$ cat src/rtl/instr_fetch_pkg.sv
// Shared types and opcodes for the instruction sequencer and the processor decode.
package instr_fetch_pkg;

  typedef enum logic [1:0] {
    S_IDLE = 2'd0,
    S_LOAD = 2'd1,
    S_RUN  = 2'd2,
    S_HALT = 2'd3
  } fetch_state_t;

  localparam logic [3:0] HALT_OP = 4'hF;
  localparam logic [3:0] NOP_OP  = 4'h0;

endpackage

$ cat src/rtl/instr_mem.sv
// Instruction store: synchronous write, asynchronous read, contents not reset.
module instr_mem #(
  parameter int DEPTH  = 16,
  parameter int ADDR_W = 4
) (
  input  logic              clk,
  input  logic              we,
  input  logic [ADDR_W-1:0] waddr,
  input  logic [3:0]        wdata,
  input  logic [ADDR_W-1:0] raddr,
  output logic [3:0]        rdata
);

  logic [3:0] mem [DEPTH];

  always_ff @(posedge clk) begin
    if (we) mem[waddr] <= wdata;
  end

  assign rdata = mem[raddr];

endmodule

$ cat src/rtl/instr_fetch.sv
// Program sequencer: loads a program over valid/ready, then issues one opcode
// per clock to the processor, with stall, wrap-around looping and HALT.
//
// state  | meaning
// IDLE   | no load in progress; program (if any) ready to start
// LOAD   | accepting words at wr_ptr
// RUN    | issuing mem[pc] each unstalled cycle
// HALT   | HALT_OP reached; NOP presented until start
module instr_fetch
  import instr_fetch_pkg::*;
#(
  parameter int DEPTH  = 16,
  parameter int ADDR_W = 4
) (
  input  logic              clk,
  input  logic              rst_n,
  input  logic              clear,
  input  logic              load_valid,
  input  logic [3:0]        load_data,
  input  logic              load_last,
  output logic              load_ready,
  input  logic              start,
  input  logic              stall,
  output logic [3:0]        instruction,
  output logic              instr_valid,
  output logic [ADDR_W-1:0] pc,
  output logic              halted
);

  localparam int PTR_W = ADDR_W + 1;

  fetch_state_t      state, state_nxt;
  logic [PTR_W-1:0]  wr_ptr, wr_ptr_nxt;
  logic [PTR_W-1:0]  prog_len, prog_len_nxt;
  logic [ADDR_W-1:0] pc_nxt;
  logic [3:0]        instr_nxt;
  logic              valid_nxt;
  logic              we;
  logic [ADDR_W-1:0] waddr;
  logic [3:0]        rdata;
  logic              accept;
  logic              last_word;

  instr_mem #(.DEPTH(DEPTH), .ADDR_W(ADDR_W)) u_mem (
    .clk   (clk),
    .we    (we),
    .waddr (waddr),
    .wdata (load_data),
    .raddr (pc),
    .rdata (rdata)
  );

  // wr_ptr carries one extra bit so that "full" (== DEPTH) is representable
  assign load_ready = ((state == S_IDLE) || (state == S_LOAD)) && !wr_ptr[ADDR_W];
  assign accept     = load_valid && load_ready;
  assign halted     = (state == S_HALT);
  assign last_word  = ({1'b0, pc} == (prog_len - 1'b1));

  always_ff @(posedge clk) begin
    if (!rst_n) begin
      state       <= S_IDLE;
      pc          <= '0;
      wr_ptr      <= '0;
      prog_len    <= '0;
      instruction <= NOP_OP;
      instr_valid <= 1'b0;
    end else begin
      state       <= state_nxt;
      pc          <= pc_nxt;
      wr_ptr      <= wr_ptr_nxt;
      prog_len    <= prog_len_nxt;
      instruction <= instr_nxt;
      instr_valid <= valid_nxt;
    end
  end

  always_comb begin
    state_nxt    = state;
    pc_nxt       = pc;
    wr_ptr_nxt   = wr_ptr;
    prog_len_nxt = prog_len;
    instr_nxt    = instruction;
    valid_nxt    = instr_valid;
    we           = 1'b0;
    waddr        = wr_ptr[ADDR_W-1:0];

    if (clear) begin
      state_nxt    = S_IDLE;
      pc_nxt       = '0;
      wr_ptr_nxt   = '0;
      prog_len_nxt = '0;
      instr_nxt    = NOP_OP;
      valid_nxt    = 1'b0;
    end else if (start && (((state == S_IDLE) && (prog_len != '0)) || (state == S_HALT))) begin
      state_nxt = S_RUN;
      pc_nxt    = '0;
      instr_nxt = NOP_OP;
      valid_nxt = 1'b0;
    end else begin
      unique case (state)
        S_IDLE: begin
          // a load from IDLE always starts a fresh program at address 0
          if (accept) begin
            we    = 1'b1;
            waddr = '0;
            if (load_last) begin
              prog_len_nxt = PTR_W'(1);
              wr_ptr_nxt   = '0;
            end else begin
              prog_len_nxt = '0;
              wr_ptr_nxt   = PTR_W'(1);
              state_nxt    = S_LOAD;
            end
          end
        end
        S_LOAD: begin
          if (accept) begin
            we = 1'b1;
            if (load_last) begin
              prog_len_nxt = wr_ptr + 1'b1;
              wr_ptr_nxt   = '0;
              state_nxt    = S_IDLE;
            end else begin
              wr_ptr_nxt = wr_ptr + 1'b1;
            end
          end else if (wr_ptr[ADDR_W] && load_last && !load_valid) begin
            prog_len_nxt = PTR_W'(DEPTH);
            wr_ptr_nxt   = '0;
            state_nxt    = S_IDLE;
          end
        end
        S_RUN: begin
          if (!stall) begin
            if (rdata != HALT_OP) begin
              instr_nxt = rdata;
              valid_nxt = 1'b1;
              pc_nxt    = last_word ? '0 : pc + 1'b1;
            end else begin
              instr_nxt = NOP_OP;
              valid_nxt = 1'b0;
              state_nxt = S_HALT;
            end
          end
        end
        S_HALT: begin
          instr_nxt = NOP_OP;
          valid_nxt = 1'b0;
        end
        default: state_nxt = S_IDLE;
      endcase
    end
  end

endmodule

$ cat config.mk
export PLATFORM = asap7
export DESIGN_NAME = instr_fetch
export DESIGN_NICKNAME = d
export VERILOG_FILES = /design/src/rtl/instr_fetch_pkg.sv /design/src/rtl/instr_mem.sv /design/src/rtl/instr_fetch.sv
export SDC_FILE = /design/constraint.sdc
export NUM_CORES = 1
export LEC_CHECK = 0
export BUFFER_PORTS_ARGS = -buffer_cell BUFx2_ASAP7_75t_R
export CAP_MARGIN = 20
export CORE_UTILIZATION = 45
export CORNER = WC
export CTS_CLUSTER_SIZE = 10
export DETAILED_ROUTE_END_ITERATION = 7
export PLACE_DENSITY_LB_ADDON = 0.08
export SLEW_MARGIN = 25
export SYNTH_ARGS = -nofsm -noshare
export SYNTH_HDL_FRONTEND = slang
export SYNTH_SLANG_ARGS = --single-unit
export TNS_END_PERCENT = 10
$ cat constraint.sdc
# times in ps, capacitances in fF
create_clock -name clk -period 560 [get_ports clk]
set_input_delay 0 -clock clk [delete_from_list [all_inputs] [get_ports clk]]
set_output_delay 0 -clock clk [all_outputs]
set_load 0.5 [all_outputs]
# --- Yosys cells after proc, flatten, opt, wreduce, memory -nomap -nowiden ---
# Memories as Yosys holds them, arrays and structs flattened. A register that Yosys moved wholly into a read port is not among the register bits.
# Cells that the tools add are included.
totals:
  register_bits: 21
  ram_bits: 64
  word_cells: 96
  n_memories: 1
classes:
  addsub: 3
  eq_ne: 17
  mux: 40
  bitwise_logic: 3
  n_reduce_logical: 25
memory_table:
  columns: ["name", "words", "word_bits", "rd", "rd_ports_with_merged_regs", "write_ports", "line_no", "text"]
  rows:
  - ["u_mem.mem", 16, 4, 1, 1, 1, "instr_mem.sv:14", "logic [3:0] mem [DEPTH];"]
ops:
  columns: ["op", "count"]
  rows:
  - ["$mux W5", 8]
  - ["$mux W4", 9]
  - ["$pmux W5 S2", 2]
  - ["$mux W2", 8]
  - ["$reduce_and A7 Y1", 2]
  - ["$mux W1", 10]
  - ["$ne A3 B2 Y1 const B", 3]
  - ["$ne A3 B3 Y1 const B", 3]
  - ["$ne A2 B2 Y1 const B", 4]
  - ["$pmux W4 S2", 1]
  - ["$logic_and A1 B1 Y1", 6]
  - ["$pmux W2 S3", 1]
  - ["$add A5 B1 Y5 const B", 1]
  - ["$eq A4 B5 Y1", 1]
  - ["$reduce_and A5 Y1", 1]
  - ["$reduce_bool A5 Y1", 1]
  - ["$sub A5 B1 Y5 const B", 1]
  - ["$add A4 B1 Y4 const B", 1]
  - ["$eq A2 B2 Y1 const B", 2]
  - ["$ne A4 B2 Y1 const B", 1]
  - ["$ne A4 B3 Y1 const B", 1]
  - ["$ne A4 B4 Y1 const B", 1]
  - ["$reduce_and A4 Y1", 1]
  - ["$reduce_bool A2 Y1", 2]
  - ["12 further kinds", 17]

# --- Longest topological paths before layout ---
# Gate-level depths: netlist of run 1.
depth:
  depth_word: 10
  mapped_depth: 9
  depth_no_buf: 6

# --- Modules after synthesis ---
# Synthesis of run 1 repeated with hierarchy kept, for this count alone.
hier_totals:
  hier_cells: 530
  area_unflattened_um2: 66.587
modules_own_cells:
  columns: ["mod", "instances", "cells_per_inst", "area_each_um2", "seq_area_each_um2"]
  rows:
  - ["instr_mem", 1, 362, 46.554, 18.662]
  - ["instr_fetch", 1, 168, 20.033, 6.124]

# --- Worst setup path before layout of run 1 ---
# Ideal clock, no wire load.
synth_timing:
  path_type: "flip-flop to flip-flop"
  startpoint: "register (tool-made name)"
  endpoint: "register (tool-made name)"
  setup_ps: 8.7
  arrival_ps: 468.6
  required_ps: 551.3
  slack_ps: 82.7
  stages_incl_launch_ff: 9
  path_buffers: 2
  synth_period_minus_slack_ps: 477.3
  cell_sequence: "DFFHQNx1 INVx3 BUFx3 AO211x2 AO33x2 OR4x1 OA21x2 AO32x1 BUFx3"

==> results of run 1 <==
## cell type report
| cell class | instances | area, µm² | area share, % |
|---|---|---|---|
| Tap cell | 96 | 2.80 | 3.39 |
| Multi-Input combinational cell | 393 | 45.7 | 55.3 |
| Inverter | 29 | 1.31 | 1.59 |
| Sequential cell | 89 | 26.0 | 31.5 |
| Clock buffer | 14 | 2.27 | 2.76 |
| Timing Repair Buffer | 52 | 4.07 | 4.93 |
| Clock inverter | 2 | 0.423 | 0.513 |
## worst max path at each step
| stage | startpoint | end | slack [ps] |
|---|---|---|---|
| final | flop | flop | 43 |
| after global routing | flop | flop | 36 |
| after CTS | flop | flop | 52 |
| after detailed placement | flop | flop | 57 |
| after global placement | flop | flop | 55 |
| after floorplan | flop | flop | 83 |
## placed cells by master, fill, tap and decap left out, drive strengths merged
cell / synthesis / layout
AND2: 46 / 46
AND3: 14 / 14
AND4: 7 / 7
AND5: 2 / 2
AO21: 23 / 23
AO211: 32 / 32
AO22: 1 / 1
AO221: 3 / 3
AO31: 2 / 2
AO32: 9 / 9
AO33: 8 / 8
AOI21: 7 / 7
AOI211: 32 / 32
BUF: 56 / 66
CKINVDC: 0 / 1
DFFHQN: 89 / 89
INV: 29 / 30
NAND2: 68 / 68
NOR2: 24 / 24
NOR3: 1 / 1
OA21: 60 / 60
OA211: 8 / 8
OA33: 8 / 8
OAI21: 4 / 4
OR2: 11 / 11
OR3: 10 / 10
OR4: 8 / 8
OR5: 1 / 1
XNOR2: 3 / 3
XOR2: 1 / 1
## timing repair
| item | in CTS | in global routing |
|---|---|---|
| hold endpoints to repair | 80 | 6 |
| resized for setup | 0 | 0 |
| hold buffers | 19 | 1 |
## stage by stage
stage / utilization, % / total power, mW
final: 48.7 / 0.307
after global routing: 48.7 / 0.314
after CTS: 48.7 / 0.308
after detailed placement: 46.3 / 0.192
after global placement: 46.3 / 0.192
after floorplan: - / 0.187
## kinds of logic after synthesis
group / Yosys count
compound gates: 197
xor+xnor: 4
buf+inv: 85
flops: 89
simple gates: 192
## power breakdown
part	total (mW)	internal [mW]	switching, mW
logic	0.0344	0.0172	0.0165
registers	0.153	0.150	0.00237
clock network	0.119	0.0657	0.0534
total	0.307	0.233	0.0723
## flip-flops by register name, indices dropped and copies added (netlist names), named ones only
| signal | flops |
|---|---|
| instr_valid | 1 |
| instruction | 4 |
| wr_ptr | 5 |
| pc | 4 |
| u_mem.mem | 64 |
| state | 2 |
| prog_len | 5 |
## metal layers
| metal | track usage [%] | share of wire, % |
|---|---|---|
| M2 | 20.0 | 44 |
| M3 | 17.3 | 50 |
| M4 | 1.49 | 4.1 |
| M5 | 2.07 | 1.6 |
| M6 | 0 | 0 |
| M7 | 0 | 0 |
## critical path, cell delays in order, from the launching register on
cell	delay, ps
DFFHQNx1	106
INVx3	54
BUFx6f	57
AO211x2	42
AO33x2	65
OR4x1	67
OA21x2	55
AO32x1	58
==> run metrics, run 1 <==
status=complete, no violations; First-pass DRT Iterations=4; most frequent cell after synthesis=DFFHQNx1; Num CTS Buffers=9; Synth Warn #=1; pre-CTS WS=between 50 and 60 ps; Hold Path Class=in -> reg; Period minus WS final=517 ps; M3 WL=784 µm; M4 Routed Length=around 65 µm; worst hold start=load_data[1]; largest net degree at the start of global routing=33; Critical Path Sink Type=flop; DR vias=5083; FILL cells=about 840; xor/xnor share of the synthesized area=less than 1%; hold_ws=4.96 ps; Tot GR Track Use=8.47%; Max VDD drop=~0.0017 V; RSZ-0062 raised after global routing=no; Slew HR=47.5%; dominant cell type by area after synthesis=DFFHQNx1; Die ar.=228 µm²; drt drc=0; Finished Layout Cells=675; crit start category=flop; maximum fanout along the worst path=18; syn_area_per_cell=0.136 µm²; PortBufs=21; CTS sink count=a little under 90; register area share after synthesis=33.6%; placed cell areas=78.3 µm²; clk_skew=7.38 ps; Leakage=around 1100 nW; PD cells=3720 nW/µm²; R2R setup slack=43 ps; final setup TNS=0 ps; Synthesized Nets=approximately 580; Adder-Cell Fraction of Synth Area=0%; DR iter-0 viols=124; Max Slew Vio Count=0; ant diodes=0; layout net count=slightly below 600; area delta synth->final=6.69%; Cell Area, Synth=77.3 µm²; RePlAce Congestion=between 0.5 and 0.6; num ports=22; num rows=48; WL final=about 1.6 mm; clk slew on worst S/H paths=42 ps; Initial Util=a little under half; Worst-Margin Slew=between 150 and 200 ps; f_max=1940 MHz; clock root buffer=BUFx4; share of layout cells above drive strength 1=a little over two fifths; fin area=roughly 82 µm²; vias in the first global route=4649; simple-gate share of the synthesized area=22.2%; Crit Path Class=reg -> reg; first-pass GRT wire length=between 2 and 2.5 mm; Routed Antenna Nets=0; core area=169 µm²; Synth Instances=567; Crit path required time=roughly 660 ps; largest family of logic cells by synthesized area=compound AO/OA/AOI/OAI gates; H-tree Lvls=3; crit share post-route=between 90 and 100%; M2 wire length=697 µm; Die H=around 15 µm; maxcap violations=0; Placed Cells=approximately 640; Die X-Extent=15.1 µm; final number of setup-violating endpoints=0; hpwl dp=between 1 and 1.5 mm; DR WL/cell=2.33 µm; largest cells by area after synthesis=DFFHQNx1, AO211x2, OA21x2; crit path DAT=612 ps; post-synthesis cell type count=34; hold depth=3; deepest clock path buffer count=2; main flop type after synthesis=DFFHQNx1; CTS tree=built; Hold Fails Final Rpt=0; Final WS setup=43.2 ps; area fraction in compound gates after synthesis=36.0%; via count normalized by instance count=7.53; FF-to-FF path depth=7; Hold Path End=u_mem.mem[4][1]$_DFFE_PP_; Post-synth ARST share=0%; synth cell count leaders=DFFHQNx1, NAND2x1, OA21x2; top cell type's share of synthesized area=33.6%; post-CTS setup buffers=0; grt ovf=0; #FFs+latches synth=89; clock network latency to the later pin of the worst-skew pair=97 ps
No activity file was read; power rests on OpenSTA's default activity.
==> inputs of run 2 (changes only) <==
ABC_AREA = 1   (was unset)
==> run 2 against run 1 <==
  * Critical path type unchanged
  * Routed wire length did not move
  * Clock skew fell by 0.44 ps
  * Design area rose by 2.4%
  * Power rose by 1.6%
  * Highest routed layer unchanged
  * Worst hold slack barely moved
  * Non-clock buffer count rose by 18
==> run metrics, run 2 <==
status=complete, no violations; Crit Path Class=reg -> reg; synth cell count leaders=OAI21x1, INVx1, DFFHQNx1; dominant cell type by area after synthesis=DFFHQNx1; Tot GR Track Use=8.80% (+0.33 points); register bank with the most flops=u_mem.mem; largest net degree at the start of global routing=34 (+3.0%); Top Layer Used=M5; Die X-Extent=15.1 µm (about the same); Slew HR=29.3% (-18 points); maximum fanout along the worst path=10 (-8); Tot Pwr=311 µW (+1.6%); main flop type after synthesis=DFFHQNx1; hpwl dp=1.19 mm (+2.7%); post-synthesis cell type count=31 (-8.8%); deepest clock path buffer count=2 (unchanged); PD cells=3690 nW/µm² (-0.84%); Initial Util=45.6% (-0.052 points); CTS tree=built; via count normalized by instance count=6.86 (-8.9%); vias in the first global route=4888 (+5.1%); crit share post-route=95.3% (+3.0 points); share of layout cells above drive strength 1=18.8% (-24 points); most frequent cell after synthesis=OAI21x1; CTS sink count=89 (unchanged); clk slew on worst S/H paths=40 ps (-2 ps); drt drc=0 (unchanged); Hold Fails Final Rpt=0 (unchanged); Period minus WS final=533 ps (+16.7 ps); Crit path required time=630 ps (-25 ps); clock network latency to the later pin of the worst-skew pair=97 ps (about the same); first-pass GRT wire length=2.53 mm (+4.5%); commonest non-fill, non-tap cell in the layout=OAI21x1; ant diodes=0 (unchanged); First-pass DRT Iterations=4 (unchanged); Worst-Margin Slew=226 ps (+58.2 ps); Die ar.=228 µm² (about the same); grt ovf=0 (unchanged); maxcap violations=0 (unchanged); Max VDD drop=0.00111 V (-36%); M4 Routed Length=62 µm (-4.6%); Routed Antenna Nets=0 (unchanged); WL final=1.57 mm (unchanged); crit start category=flop; biggest regs=u_mem.mem x64, prog_len x5, wr_ptr x5; final setup TNS=0 ps (unchanged); Num CTS Buffers=9 (unchanged); Hold Path Class=in -> reg; syn_area_per_cell=0.126 µm² (-7.8%); area delta synth->final=9.42%; Cell Area, Synth=77.2 µm² (-0.11%); #FFs+latches synth=89 (unchanged); M3 WL=781 µm (-0.38%); hold depth=5 (+2); RePlAce Congestion=0.556 (-4.0%); pre-CTS WS=23.3 ps (-33.6 ps); R2R setup slack=27 ps (-17 ps); num ports=22 (unchanged); Die H=15.1 µm (about the same); clk_skew=6.94 ps (-0.443 ps); crit path DAT=604 ps (-8 ps); layout net count=678 (+16%); Synthesized Nets=625 (+8.1%); hold_ws=4.92 ps (-0.0425 ps); commonest non-fill, non-tap cells in the layout=OAI21x1, INVx1, DFFHQNx1; Final WS setup=26.6 ps (-16.7 ps); Max Slew Vio Count=0 (unchanged); f_max=1870 MHz (-3.1%); RSZ-0062 raised after global routing=no; Critical Path Sink Type=flop; worst hold start=stall; num rows=48 (unchanged); core area=169 µm² (unchanged); M2 wire length=699 µm (+0.29%); FF-to-FF path depth=10 (+3); PortBufs=21 (unchanged); Post-synth ARST share=0% (unchanged); FILL cells=880 (+4.6%); final number of setup-violating endpoints=0 (unchanged); worst r2r dst=pc[3]$_SDFFE_PP0P_; Leakage=1060 nW (-2.2%); Synth Instances=614 (+8.3%); DR WL/cell=2.05 µm (-12%); DR iter-0 viols=66 (-47%); max reg flops=64 (unchanged); top cell type's share of synthesized area=33.6% (+0.038 points); Synth Warn #=1 (unchanged); register area share after synthesis=33.6% (+0.038 points); Hold Path End=instruction[0]$_SDFFE_PP0P_; largest cells by area after synthesis=DFFHQNx1, OAI21x1, AOI21x1; H-tree Lvls=3 (unchanged); clock root buffer=BUFx4; DR vias=5262 (+3.5%)
-- run 2: cell count changes after synthesis, sizes merged, moves of 19 or more --
cell | before | now
BUF | 56 | 28
OA21 | 60 | 6
AOI211 | 32 | 3
AND2 | 46 | 12
OAI21 | 4 | 121
AO211 | 32 | 0
NAND3 | 0 | 19
INV | 29 | 96
AOI21 | 7 | 72
-- run 2: worst max path at each step --
stage | endpoint | slack [ps]
after global placement | u_mem.mem[0][1]$_DFFE_PP_ | 27
final | pc[3]$_SDFFE_PP0P_ | 27
after CTS | u_mem.mem[0][2]$_DFFE_PP_ | 19
after detailed placement | u_mem.mem[0][2]$_DFFE_PP_ | 23
after floorplan | u_mem.mem[5][1]$_DFFE_PP_ | 73
after global routing | pc[2]$_SDFFE_PP0P_ | 6
-- run 2: where the power goes --
group          leakage, nW  switching (mW)  internal, mW
clock                 29.1          0.0499        0.0413
combinational          800          0.0319        0.0212
sequential             235         0.00586         0.160
total                 1060          0.0877         0.223
-- run 2: layout make-up --
type | count | area [µm²] | share of cell area (%)
Tap cell | 96 | 2.80 | 3.31
Multi-Input combinational cell | 401 | 44.3 | 52.4
Clock buffer | 14 | 1.63 | 1.93
Timing Repair Buffer | 70 | 5.41 | 6.40
Clock inverter | 1 | 0.0729 | 0.0863
Inverter | 96 | 4.34 | 5.14
Sequential cell | 89 | 26.0 | 30.7
-- run 2: critical path, stage by stage (launching register included) --
cell and delay [ps]:
DFFHQNx2 102, INVx2 48, BUFx5 64, NOR2x1 27
OAI21x1 24, AOI21x1 28, AOI22x1 31, NOR2x1 33
AOI21x1 87, NAND3x1 30, AOI21x1 29
-- run 2: kinds of logic (layout without fill, tap and decap cells) --
family | after synthesis | count (layout) | synth area share (%)
buffers and inverters | 124 | 181 | 9.16
xor gates and xnor gates | 9 | 9 | 1.87
and+or+nand+nor | 156 | 156 | 20.2
DFF | 89 | 89 | 33.6
AOI/OAI and AO/OA | 236 | 236 | 35.2
-- run 2: layer usage --
metal,up-vias,global-route usage (%)
M4,37,1.77
M1,2113,-
M7,-,0
M6,0,0
M2,2934,21.4
M5,0,1.93
M3,178,17.6
-- run 2: what timing repair did --
action | CTS | global route
setup endpoints to repair | 0 | 9
gates resized for setup | 0 | 2
hold buffers | 27 | 0
setup buffers | 0 | 0
hold endpoints to repair | 24 | 0
-- run 2: stage by stage --
step                      area, µm²  std cells  utilization, %
after floorplan                77.2        614               -
after global placement         80.5        723            47.5
after detailed placement       80.5        723            47.5
after CTS                      84.2        765            49.7
after global routing           84.5        767            49.9
final                          84.5        767            49.9
